### src/rtl/mem_port_arbiter.sv
// rtl/mem_port_arbiter.sv - single-port memory arbiter between instruction fetch and data access
//
// Purpose: grants one memory access per cycle to either the fetch port (IF) or the
// load/store port (D), drives the shared synchronous memory, and routes read data back
// to the requesting port MEM_LAT cycles later. Data has priority by default; a fetch
// that is denied STARVE_MAX consecutive cycles gets priority until it is granted.
//
// Ports:
//   clk, rst                 clock (rising edge), asynchronous active-low reset
//   if_req/if_addr           fetch request, held until if_gnt
//   if_gnt/if_rvalid/if_rdata fetch grant, read valid, read data
//   d_req/d_we/d_addr/d_wdata data request (d_we==0 is a load), held until d_gnt
//   d_gnt/d_rvalid/d_rdata   data grant, load valid, load data
//   mem_en/mem_we/mem_addr/mem_din/mem_dout  shared memory interface
//   stall                    some request is pending without a grant this cycle
module mem_port_arbiter #(
    parameter int ADDR_W     = 14,
    parameter int DATA_W     = 32,
    parameter int MEM_LAT    = 1,
    parameter int STARVE_MAX = 4
) (
    input  logic              clk,
    input  logic              rst,
    input  logic              if_req,
    input  logic [ADDR_W-1:0] if_addr,
    output logic              if_gnt,
    output logic              if_rvalid,
    output logic [DATA_W-1:0] if_rdata,
    input  logic              d_req,
    input  logic [3:0]        d_we,
    input  logic [ADDR_W-1:0] d_addr,
    input  logic [DATA_W-1:0] d_wdata,
    output logic              d_gnt,
    output logic              d_rvalid,
    output logic [DATA_W-1:0] d_rdata,
    output logic              mem_en,
    output logic [3:0]        mem_we,
    output logic [ADDR_W-1:0] mem_addr,
    output logic [DATA_W-1:0] mem_din,
    input  logic [DATA_W-1:0] mem_dout,
    output logic              stall
);

    localparam int CNT_W = $clog2(STARVE_MAX + 1);
    localparam logic [CNT_W-1:0] CNT_MAX = CNT_W'(STARVE_MAX);

    typedef enum logic {D_PRI, I_PRI} state_t;
    typedef enum logic [1:0] {TAG_NONE, TAG_IF, TAG_D} tag_t;

    state_t           state, state_nxt;
    logic [CNT_W-1:0] starve_cnt, starve_nxt;
    tag_t             tag_pipe [MEM_LAT];
    tag_t             tag_in;

    // Grants are gated by rst so every output is quiet while reset is held,
    // even though the requests themselves may still be asserted.
    always_comb begin
        if_gnt     = 1'b0;
        d_gnt      = 1'b0;
        state_nxt  = state;
        starve_nxt = starve_cnt;
        tag_in     = TAG_NONE;

        if (rst) begin
            if (state == I_PRI) begin
                if_gnt = if_req;
                d_gnt  = d_req & ~if_req;
            end else begin
                d_gnt  = d_req;
                if_gnt = if_req & ~d_req;
            end
        end

        if (if_gnt) begin
            starve_nxt = '0;
        end else if (if_req && starve_cnt != CNT_MAX) begin
            starve_nxt = starve_cnt + CNT_W'(1);
        end

        // Switching on the updated count lets the fetch win on the very cycle
        // after its STARVE_MAX-th denial.
        case (state)
            D_PRI: if (starve_nxt == CNT_MAX) state_nxt = I_PRI;
            I_PRI: if (if_gnt) state_nxt = D_PRI;
            default: state_nxt = D_PRI;
        endcase

        if (if_gnt) begin
            tag_in = TAG_IF;
        end else if (d_gnt && d_we == 4'b0000) begin
            tag_in = TAG_D;
        end
    end

    always_ff @(posedge clk or negedge rst) begin
        if (!rst) begin
            state      <= D_PRI;
            starve_cnt <= '0;
            for (int i = 0; i < MEM_LAT; i++) begin
                tag_pipe[i] <= TAG_NONE;
            end
        end else begin
            state      <= state_nxt;
            starve_cnt <= starve_nxt;
            tag_pipe[0] <= tag_in;
            for (int i = 1; i < MEM_LAT; i++) begin
                tag_pipe[i] <= tag_pipe[i-1];
            end
        end
    end

    assign mem_en   = if_gnt | d_gnt;
    assign mem_we   = d_gnt ? d_we : 4'b0000;
    assign mem_addr = d_gnt ? d_addr : (if_gnt ? if_addr : '0);
    assign mem_din  = d_gnt ? d_wdata : '0;

    assign stall = rst & ((if_req & ~if_gnt) | (d_req & ~d_gnt));

    // The tag leaving the last stage marks which port owns the current mem_dout.
    assign if_rvalid = (tag_pipe[MEM_LAT-1] == TAG_IF);
    assign d_rvalid  = (tag_pipe[MEM_LAT-1] == TAG_D);
    assign if_rdata  = rst ? mem_dout : '0;
    assign d_rdata   = rst ? mem_dout : '0;

endmodule

### config.mk
export PLATFORM = ihp-sg13g2
export DESIGN_NAME = mem_port_arbiter
export DESIGN_NICKNAME = d
export VERILOG_FILES = /design/src/rtl/mem_port_arbiter.sv
export SDC_FILE = /design/constraint.sdc
export NUM_CORES = 1
export LEC_CHECK = 0
export ABC_CLOCK_PERIOD_IN_PS = 1420
export BUFFER_PORTS_ARGS = -buffer_cell sg13g2_buf_2
export CORE_MARGIN = 20
export CORE_UTILIZATION = 25
export DETAILED_ROUTE_END_ITERATION = 8
export PLACE_DENSITY = 0.75
export SLEW_MARGIN = 20
export SYNTH_ARGS = -nofsm -noshare
export SYNTH_HDL_FRONTEND = slang
export SYNTH_SLANG_ARGS = --single-unit
export TNS_END_PERCENT = 30
### constraint.sdc
create_clock -name clk -period 1.42 [get_ports clk]
set_clock_uncertainty 0.15 [all_clocks]
set_input_delay 0.284 -clock clk [delete_from_list [all_inputs] [get_ports clk]]
set_output_delay 0.284 -clock clk [all_outputs]
set_load 0.1 [all_outputs]
==> results of run 1 <==
[Yosys cell counts, drive strengths merged]
master  number  share of area (%)
and2        72                 33
or2          1               0.46
dfrbpq       6                 15
a21oi        3                1.4
o21ai       16                7.3
nor4         1               0.55
inv         17                4.9
xor2         1               0.73
nand2b       3                1.4
nor2         1               0.37
nor2b        4                1.8
nand3       16                7.3
buf         45                 25
nand2        3                1.1
[logic make-up after synthesis]
group                  after synthesis
AO/OA/AOI/OAI                       19
XOR/XNOR                             1
buffers and inverters               62
flip-flops                           6
AND/OR/NAND/NOR                    101
[per-stage QoR]
| step | cell area (um2) | setup WS, ns |
|---|---|---|
| 2_1_floorplan | 2126 | -0.3473 |
| 3_3_place_gp | 7822 | -0.04224 |
==> results.txt, run 1 <==
mux cell area share after synthesis - 0%
PortBufs - 219
error msg - [ERROR DPL-0038] Utilization greater than 100%, impossible to legalize
Initial Utilization - 26.83%
mapped cell area - 0.001981 mm2
xor/xnor share of the synthesized area - 0.7326%
outcome - aborted with a tool error
final RePlAce weighted congestion - 0.6545
Exit stage - detailed placement
Simple-Gate Fraction of Synth Area - 45.97%
Compound-Gate Fraction of Synth Area - 8.700%
unique cell type count in the Yosys netlist - 19
Seq/Total Area, Yosys - 14.84%
largest family of logic cells by synthesized area - simple AND/OR/NAND/NOR gates
die height - 129.0 um
io pins - 220
cells after synthesis - 189
Synth Warn # - 1
Syn Nets - 289
Rows - 22
syn avg cell area - 10.48 um2
Yosys reg bits - 6
DIE WIDTH - 129.0 um
==> run 2: changes to the inputs <==
--- a/config.mk
+++ b/config.mk
@@ -8,9 +8,9 @@
 export ABC_CLOCK_PERIOD_IN_PS = 1420
 export BUFFER_PORTS_ARGS = -buffer_cell sg13g2_buf_2
 export CORE_MARGIN = 20
-export CORE_UTILIZATION = 25
+export CORE_UTILIZATION = 20
 export DETAILED_ROUTE_END_ITERATION = 8
-export PLACE_DENSITY = 0.75
+export PLACE_DENSITY_LB_ADDON = 0.15
 export SLEW_MARGIN = 20
 export SYNTH_ARGS = -nofsm -noshare
 export SYNTH_HDL_FRONTEND = slang
==> results.txt, run 2 <==
Area growth syn-to-layout - 323.0%
clk root buf - buf_4
largest net degree at the start of global routing - 9
Tcrit/Tclk final - 108.8%
Synth area leader - and2_1 (unchanged)
die height - 139.5 um (was 129.0 um)
Initial Utilization - 21.10% (was 26.83%)
setup violators final - 50
leakage - 264.0 nW
WP data required - 0.99 ns
max reg flops - 3
io pins - 220 (unchanged)
outcome - finished with violations (was aborted with a tool error)
failing checks - setup timing
Die ar. - 0.01947 mm2
Slew Limit Fails - 0
critical path's largest stage delay - 0.16 ns
Rows - 25 (was 22)
most frequent cell after synthesis - and2_1 (unchanged)
commonest non-fill, non-tap cell in the layout - buf_16
initial DRC count - 98
DP HPWL - 12760 um
PortBufs - 219 (unchanged)
vias in the first global route - 1923
Fillers - 243
Tmin final - 1.545 ns
Metal4 Wirelength - 83 um
worst slew pin tran - 0.2623 ns
Worst-Skew Late Latency - 0.16 ns
Critical Path, Cell by Cell - buf_2 > buf_1 > and2_2 > buf_8 > nand3_1 > o21ai_1 > buf_16
Layout Cells excl Fill - 400
syn avg cell area - 10.48 um2 (unchanged)
Core ar. - 0.009390 mm2
# nets final - 502
fraction of layout cells with a size suffix above 1 - 75.00%
Peak Freq - 0.6473 GHz
unique cell type count in the Yosys netlist - 19 (unchanged)
max-fanout violation count - 0
clk slew on worst S/H paths - 0.03 ns
Fin Hold WS - 0.1520 ns
wire length per cell - 35.13 um
sw power - 1.143 mW
Post-synth top flop - dfrbpq_1 (unchanged)
power per cell area - 302.6 mW/mm2
Metal2 Wirelength - 6845 um
Metal3 WL - 7124 um
DRT Wirelength - 14050 um
Max Cap Viol - 0
commonest non-fill, non-tap cells in the layout - buf_16 (118), buf_2 (112), and2_2 (50)
CTS Sinks - 6
CP startpoint kind - input pin
CTS H-tree lvls - 1
final RePlAce weighted congestion - 0.6462 (was 0.6545)
crit path kind - in -> out
sequential share of power - 13.0%
CP arrival - 1.11 ns
via count - 1848
Antenna Nets Post-Route - 0
cells after synthesis - 189 (unchanged)
Synth Warn # - 1 (unchanged)
Congestion Overflow GR - 0
tapcell count - 0
routed vias/inst - 4.620
Antenna Cells - 0
Synth area leaders - and2_1 (33%), dfrbpq_1 (15%), buf_1 (13%), nand3_1 (7.3%), o21ai_1 (7.3%) (unchanged)
most common library cells after synthesis - and2_1 (72), buf_1 (36), inv_1 (16), nand3_1 (16), o21ai_1 (16) (unchanged)
Regs by FF count - starve_cnt x3, tag_pipe x2, state x1
DRT Pass-1 Iters - 4
CTS Buffer Depth - 2
number of CTS-inserted buffers - 3
Crit. End Element - output port
Most flops, register - starve_cnt
Slowest-stage cell, CP - buf_16
Sw Ratio - 45.06%
CTS tree - built
RSZ-0062 raised after global routing - true
post-route setup TNS - -1.242 ns
post-synth top area share - 32.97% (unchanged)
DR DRC count - 0
final hold vios - 0
combinational group share of total power - 82.4%
internal power - 1.393 mW
Cell Count Post-Placement - 395
GRT Util Overall - 9.315%
Yosys reg bits - 6 (unchanged)
Min-Delay Path Class - reg -> reg
slew margin rel. - 89.54%
DIE WIDTH - 139.5 um (was 129.0 um)
VDD IR max - 3643 uV
Syn Nets - 289 (unchanged)
initial antenna violation count - 0
mapped cell area - 0.001981 mm2 (unchanged)
Seq/Total Area, Yosys - 14.84% (unchanged)
Clk pwr share - 4.6%
Setup WS post-layout - -0.1250 ns
first-pass GRT wire length - 18680 um
crit-path max FO - 6
## run 2: cell counts after synthesis
Identical to the previous run, type by type.
## run 2: what timing repair did
action / 4_1_cts / 5_1_grt
hold buffers: 0 / 0
pin swaps: 20 / 26
setup endpoints to repair: 50 / 51
endpoints found under the hold margin: 0 / 0
resized for setup: 56 / 5
setup buffers: 1 / 1
## run 2: worst max-delay path: cells and delay by family
| family | cells | cell delay [ns] |
|---|---|---|
| compound gates | 1 | 0.15 |
| buf+inv | 4 | 0.40 |
| simple gates | 2 | 0.26 |
## run 2: power by group through the flow
stage | combinational (mW) | clock (mW) | sequential [mW]
finish | 2.09 | 0.116 | 0.331
global route | 2.14 | 0.125 | 0.335
CTS | 2.08 | 0.118 | 0.330
detailed placement | 2.03 | 0 | 0.329
global placement | 2.00 | 0 | 0.327
floorplan | 0.993 | 0 | 0.323
## run 2: logic make-up after synthesis
group / count (synthesis) / synth area share, %
buf+inv: 62 / 29.76
flops: 6 / 14.84
simple gates: 101 / 45.97
compound gates: 19 / 8.700
xor+xnor: 1 / 0.7326
## run 2: through the flow
stage          cell area [um2]  total power [mW]  setup slack [ns]  util (%)
2_1_floorplan             2126             1.317           -0.3473         -
3_3_place_gp              8109             2.330          -0.04401     86.36
3_5_place_dp              8109             2.359          -0.09327     86.36
4_1_cts                   8335             2.525          -0.06641     88.77
5_1_grt                   8381             2.602           -0.1529     89.26
6_report                  8381             2.536           -0.1250     89.26
## run 2: layer usage
metal	global-route usage [%]	part of all wire, %
Metal5	0	0
Metal4	0	0.59
Metal3	16.72	51
Metal2	20.98	49
## run 2: worst paths after layout
check	start	to	slack, ns	cells past startpoint
setup / recovery	if_req	mem_addr[11]	-0.12	7
hold / removal	starve_cnt[2]$_DFF_PN0_	starve_cnt[2]$_DFF_PN0_	0.15	2
setup reg to reg	state$_DFF_PN0_	state$_DFF_PN0_	0.38	5
hold reg to reg	starve_cnt[2]$_DFF_PN0_	starve_cnt[2]$_DFF_PN0_	0.15	2
max in group asynchronous	rst	starve_cnt[0]$_DFF_PN0_	0.53	4
min in group asynchronous	rst	tag_pipe[0]$_DFF_PN0_	0.57	4
## run 2: layout make-up
cell class / instances / area [um2] / area share [%]
multi-input combinational: 121 / 1198 / 14.29
timing repair buffer: 253 / 6739 / 80.41
clock buffer: 3 / 43.55 / 0.5196
inverter: 17 / 105.2 / 1.256
sequential: 6 / 295.7 / 3.529
Power figures use the tool's default switching activity.
==> run 3: changes to the inputs <==
--- a/config.mk
+++ b/config.mk
@@ -6,9 +6,10 @@
 export NUM_CORES = 1
 export LEC_CHECK = 0
 export ABC_CLOCK_PERIOD_IN_PS = 1420
-export BUFFER_PORTS_ARGS = -buffer_cell sg13g2_buf_2
+export BUFFER_PORTS_ARGS = -buffer_cell sg13g2_buf_1
 export CORE_MARGIN = 20
 export CORE_UTILIZATION = 20
+export CTS_CLUSTER_DIAMETER = 40
 export DETAILED_ROUTE_END_ITERATION = 8
 export PLACE_DENSITY_LB_ADDON = 0.15
 export SLEW_MARGIN = 20
==> results.txt, run 3 (synthesized netlist as in run 2, its figures left out) <==
final hold vios - 0 (unchanged)
via count - 1695 (was 1848)
Metal3 Resource Use GR - 13.73% (was 16.72%)
Worst Min Path Start - starve_cnt[2]$_DFF_PN0_ (unchanged)
Sw Ratio - 50.76% (was 45.06%)
Congestion Overflow GR - 0 (unchanged)
Most flops, register - starve_cnt (unchanged)
routed vias/inst - 4.248 (was 4.620)
Max Cap Viol - 0 (unchanged)
Register-to-Register Path Depth - 5 (unchanged)
DIE WIDTH - 139.5 um (unchanged)
Critical Path, Cell by Cell - nand2_2 > nand3_1 > buf_4 > inv_8 > buf_16 > buf_16 > and2_2 > buf_16 (was buf_2 > buf_1 > and2_2 > buf_8 > nand3_1 > o21ai_1 > buf_16)
final RePlAce weighted congestion - 0.6371 (was 0.6462)
CTS Buffer Depth - 2 (unchanged)
wire length per cell - 27.51 um (was 35.13 um)
max-fanout violation count - 0 (unchanged)
leakage - 325.8 nW (was 264.0 nW)
worst slew pin tran - 0.2254 ns (was 0.2623 ns)
Worst-Skew Late Latency - 0.15 ns (was 0.16 ns)
commonest non-fill, non-tap cells in the layout - buf_8 (123), buf_1 (109), and2_1 (49) (was buf_16 (118), buf_2 (112), and2_2 (50))
Crit. End Element - output port (unchanged)
combinational group share of total power - 78.6% (was 82.4%)
commonest non-fill, non-tap cell in the layout - buf_8 (was buf_16)
Peak Freq - 0.7126 GHz (was 0.6473 GHz)
CTS Sinks - 6 (unchanged)
Antenna Cells - 0 (unchanged)
Slew Limit Fails - 0 (unchanged)
Design Power - 2.073 mW (was 2.536 mW)
RR Endpoint - starve_cnt[2]$_DFF_PN0_ (was state$_DFF_PN0_)
crit path kind - reg -> out (was in -> out)
Fillers - 500 (was 243)
crit-path leading delay family - buffers and inverters (unchanged)
Hold EP - starve_cnt[2]$_DFF_PN0_ (unchanged)
Regs by FF count - starve_cnt x3, tag_pipe x2, state x1 (unchanged)
Tcrit/Tclk final - 98.82% (was 108.8%)
CP arrival - 0.97 ns (was 1.11 ns)
R2R setup slack - 0.43 ns (was 0.38 ns)
Finished Cell Area - 0.005721 mm2 (was 0.008381 mm2)
Fin Hold WS - 0.1548 ns (was 0.1520 ns)
critical path's largest stage delay - 0.19 ns (was 0.16 ns)
Post-DP Area - 0.005389 mm2 (was 0.008109 mm2)
sw power - 1.052 mW (was 1.143 mW)
CP most frequent cell - buf_16
Rows - 25 (unchanged)
Metal2 usage - 15.85% (was 20.98%)
worst r2r src - state$_DFF_PN0_ (unchanged)
Initial Utilization - 21.10% (unchanged)
io pins - 220 (unchanged)
clk root buf - buf_4 (unchanged)
Min-Delay Path Class - reg -> reg (unchanged)
# nets final - 501 (was 502)
Slowest-stage cell, CP - dfrbpq_2 (was buf_16)
CTS H-tree lvls - 1 (unchanged)
Worst Hold Path Cells - 2 (unchanged)
WP buf/inv - 5 (was 4)
Area growth syn-to-layout - 188.7% (was 323.0%)
sequential share of power - 16.0% (was 13.0%)
DR DRC count - 0 (unchanged)
Tmin final - 1.403 ns (was 1.545 ns)
largest net degree at the start of global routing - 9 (unchanged)
CTS tree - built (unchanged)
DP HPWL - 10370 um (was 12760 um)
die height - 139.5 um (unchanged)
Cell Count Post-Placement - 395 (unchanged)
Clk pwr share - 5.4% (was 4.6%)
VDD IR max - 2313 uV (was 3643 uV)
setup violators final - 0 (was 50)
number of CTS-inserted buffers - 3 (unchanged)
initial antenna violation count - 0 (unchanged)
first-pass GRT wire length - 15170 um (was 18680 um)
Antenna Nets Post-Route - 0 (unchanged)
CP startpoint kind - register (was input pin)
Core ar. - 0.009390 mm2 (unchanged)
outcome - completed (was finished with violations)
RSZ-0062 raised after global routing - true (unchanged)
clk slew on worst S/H paths - 0.03 ns (about the same)
WP data required - 0.99 ns (about the same)
DRT Pass-1 Iters - 4 (unchanged)
GRT Util Overall - 7.352% (was 9.315%)
initial DRC count - 57 (was 98)
max reg flops - 3 (unchanged)
tapcell count - 0 (unchanged)
post-route setup TNS - 0 ns (was -1.242 ns)
DRT Wirelength - 10980 um (was 14050 um)
slew margin rel. - 91.01% (was 89.54%)
power per cell area - 362.4 mW/mm2 (was 302.6 mW/mm2)
GRT busiest layer - Metal2 (unchanged)
Metal4 Track Usage GR - 0% (unchanged)
fraction of layout cells with a size suffix above 1 - 43.11% (was 75.00%)
Layout Cells excl Fill - 399 (was 400)
Die ar. - 0.01947 mm2 (unchanged)
vias in the first global route - 1842 (was 1923)
PortBufs - 219 (unchanged)
register area - 295.7 um2 (unchanged)
area of the multi-input gates - 0.001143 mm2 (was 0.001198 mm2)
internal power - 1.021 mW (was 1.393 mW)
crit-path max FO - 8 (was 6)
run 3: cell count changes in the layout (fill, tap and decap cells not counted):
cell	previous run	this run
buf_1	10	109
buf_2	112	12
buf_8	12	123
buf_16	118	7
nand2b_1	2	3
nand2b_2	1	0
and2_2	50	23
and2_1	22	49
run 3: power groups by stage:
| stage | Combinational [mW] | Sequential (mW) | Clock [mW] |
|---|---|---|---|
| 2_1_floorplan | 0.993 | 0.323 | 0 |
| 3_3_place_gp | 1.55 | 0.327 | 0 |
| 3_5_place_dp | 1.56 | 0.329 | 0 |
| 4_1_cts | 1.58 | 0.327 | 0.115 |
| 5_1_grt | 1.69 | 0.334 | 0.121 |
| 6_report | 1.63 | 0.331 | 0.113 |
run 3: layer usage:
metal   up-vias  wire, um
Metal5        -         0
Metal4        0       165
Metal3       24      5882
Metal2      698      4928
Metal1      973         -
run 3: what timing repair did:
action	in CTS	in global routing
pin swaps	11	18
gates resized for setup	11	27
endpoints found under the hold margin	0	0
setup buffers	0	1
hold buffers	0	0
setup endpoints to repair	58	50
run 3: worst max-delay path by stage:
| stage | slack (ns) | endpoint | startpoint | depth (start not counted) |
|---|---|---|---|---|
| after floorplan | -0.35 | mem_addr[10] | rst | 5 |
| after global placement | -0.03 | mem_din[17] | if_req | 9 |
| after detailed placement | -0.09 | d_rdata[7] | rst | 6 |
| after CTS | -0.006 | mem_din[8] | state$_DFF_PN0_ | 8 |
| after global routing | -0.04 | mem_din[8] | state$_DFF_PN0_ | 8 |
| final | 0.02 | mem_din[4] | state$_DFF_PN0_ | 8 |
run 3: area by class of cell:
class / count / area share [%]
Multi-Input combinational cell: 121 / 19.98
Clock buffer: 3 / 0.7612
Inverter: 17 / 1.840
Timing Repair Buffer: 252 / 72.25
Sequential cell: 6 / 5.170
run 3: per-stage QoR:
step,setup WS [ns],utilization [%]
2_1_floorplan,-0.3473,-
3_3_place_gp,-0.02793,57.24
3_5_place_dp,-0.08673,57.39
4_1_cts,-0.006155,58.34
5_1_grt,-0.04183,60.93
6_report,0.01671,60.93
run 3: worst min-delay path: stages, from the launching register on:
cell and delay (ns):
dfrbpq_1 0.18, nand2_1 0.04, a21oi_1 0.05
==> run 4: changes to the inputs <==
==> constraint.sdc (replaced) <==
create_clock -name clk -period 1.42 [get_ports clk]
set_clock_uncertainty 0.15 [all_clocks]
set_input_delay 0.284 -clock clk [delete_from_list [all_inputs] [get_ports clk]]
set_output_delay 0.284 -clock clk [all_outputs]
set_load 0.01 [all_outputs]
==> results.txt, run 4 (synthesized netlist as in run 2, its figures left out) <==
Antenna Cells - 0 (unchanged)
initial antenna violation count - 0 (unchanged)
initial DRC count - 71 (was 57)
DR DRC count - 0 (unchanged)
VDD IR max - 3273 uV (was 2313 uV)
CTS tree - built (unchanged)
Antenna Nets Post-Route - 0 (unchanged)
clk slew on worst S/H paths - 0.03 ns (about the same)
largest net degree at the start of global routing - 9 (unchanged)
leakage - 383.6 nW (was 325.8 nW)
final hold vios - 0 (unchanged)
via count - 1666 (was 1695)
first-pass GRT wire length - 13410 um (was 15170 um)
final RePlAce weighted congestion - 0.6362 (was 0.6371)
Tcrit/Tclk final - 97.43% (was 98.82%)
DRT Wirelength - 9743 um (was 10980 um)
Cell Count Post-Placement - 391 (was 395)
WP data required - 0.99 ns (about the same)
clk root buf - buf_4 (unchanged)
outcome - completed (unchanged)
Fin Hold WS - 0.1506 ns (was 0.1548 ns)
routed vias/inst - 4.218 (was 4.248)
Tmin final - 1.384 ns (was 1.403 ns)
Min-Delay Path Class - reg -> reg (unchanged)
Regs by FF count - starve_cnt x3, tag_pipe x2, state x1 (unchanged)
Fillers - 649 (was 500)
DIE WIDTH - 139.5 um (unchanged)
GRT Util Overall - 6.326% (was 7.352%)
commonest non-fill, non-tap cell in the layout - buf_1 (was buf_8)
CTS H-tree lvls - 1 (unchanged)
max-fanout violation count - 0 (unchanged)
vias in the first global route - 1697 (was 1842)
fraction of layout cells with a size suffix above 1 - 8.354% (was 43.11%)
Worst-Skew Late Latency - 0.16 ns (was 0.15 ns)
Max Cap Viol - 0 (unchanged)
crit-path max FO - 8 (unchanged)
io pins - 220 (unchanged)
max reg flops - 3 (unchanged)
PortBufs - 219 (unchanged)
number of CTS-inserted buffers - 3 (unchanged)
die height - 139.5 um (unchanged)
CTS Sinks - 6 (unchanged)
Layout Cells excl Fill - 395 (was 399)
CP arrival - 0.95 ns (was 0.97 ns)
utilization after layout - 37.28% (was 60.93%)
Initial Utilization - 21.10% (unchanged)
Slew Limit Fails - 0 (unchanged)
# nets final - 497 (was 501)
power per cell area - 272.1 mW/mm2 (was 362.4 mW/mm2)
Most flops, register - starve_cnt (unchanged)
tapcell count - 0 (unchanged)
Crit. End Element - output port (unchanged)
CTS Buffer Depth - 2 (unchanged)
Peak Freq - 0.7228 GHz (was 0.7126 GHz)
DP HPWL - 9214 um (was 10370 um)
Core ar. - 0.009390 mm2 (unchanged)
CP startpoint kind - input pin (was register)
Post-CTS Hold Fix Bufs - 0 (unchanged)
Area growth syn-to-layout - 76.65% (was 188.7%)
Rows - 25 (unchanged)
Congestion Overflow GR - 0 (unchanged)
slew margin rel. - 92.58% (was 91.01%)
crit path kind - in -> out (was reg -> out)
wire length per cell - 24.67 um (was 27.51 um)
worst slew pin tran - 0.1860 ns (was 0.2254 ns)
DRT Pass-1 Iters - 4 (unchanged)
Die ar. - 0.01947 mm2 (unchanged)
RSZ-0062 raised after global routing - true (unchanged)
setup violators final - 0 (unchanged)
commonest non-fill, non-tap cells in the layout - buf_1 (220), and2_1 (71), buf_2 (21) (was buf_8 (123), buf_1 (109), and2_1 (49))
Design Power - 952.5 uW (was 2.073 mW)
## run 4: cell types whose count changed in the layout (fill, tap and decap cells not counted)
cell	previous run	this run
buf_8	123	5
buf_1	109	220
and2_1	49	71
and2_2	23	1
buf_2	12	21
buf_16	7	1
dfrbpq_1	5	6
dfrbpq_2	1	0
inv_4	0	1
inv_8	1	0
nand2_1	2	3
nand2_2	1	0
## run 4: layout make-up
class                           instances  area (um2)  area share (%)
Timing Repair Buffer                  248        1965           56.14
Multi-Input combinational cell        121        1100           31.42
Sequential cell                         6       293.9           8.398
Inverter                               17       97.98           2.799
Clock buffer                            3       43.55           1.244
## run 4: power by group
part | switching (mW) | internal (mW)
clock network | 0.0379 | 0.0768
registers | 0.0246 | 0.303
logic | 0.254 | 0.256
## run 4: metal layers
metal,routed length (um),track usage [%]
Metal2,4529,14.19
Metal3,5183,11.39
Metal5,0,0
Metal4,30,0
## run 4: final timing paths
| check | endpoint | depth (start not counted) | start | slack (ns) |
|---|---|---|---|---|
| max in group asynchronous | tag_pipe[1]$_DFF_PN0_ | 2 | rst | 0.69 |
| min in group asynchronous | starve_cnt[1]$_DFF_PN0_ | 2 | rst | 0.41 |
| worst min register to register | starve_cnt[2]$_DFF_PN0_ | 2 | starve_cnt[2]$_DFF_PN0_ | 0.15 |
| worst max register to register | state$_DFF_PN0_ | 5 | state$_DFF_PN0_ | 0.43 |
| worst max-delay path | mem_din[5] | 9 | if_req | 0.04 |
| worst min-delay path | starve_cnt[2]$_DFF_PN0_ | 2 | starve_cnt[2]$_DFF_PN0_ | 0.15 |
## run 4: timing repair
item / 4_1_cts / 5_1_grt
resized for setup: 0 / 20
setup buffers: 0 / 1
setup endpoints to repair: 0 / 34
## run 4: worst max-delay path: stages
cell and delay, ns:
buf_1 0.07, nand2_1 0.04, nand3_1 0.08, buf_4 0.10, inv_4 0.04, buf_8 0.08, buf_1 0.07, and2_1 0.09
buf_2 0.08
## run 4: metrics by stage
step / worst slack (ns) / instance area [um2] / TNS [ns]
finish: 0.03647 / 3500 / 0
global route: -0.009189 / 3500 / -0.03372
global placement: 0.005715 / 3413 / 0
detailed placement: 0.01877 / 3413 / 0
CTS: 0.01961 / 3456 / 0
floorplan: 0.2149 / 1981 / 0
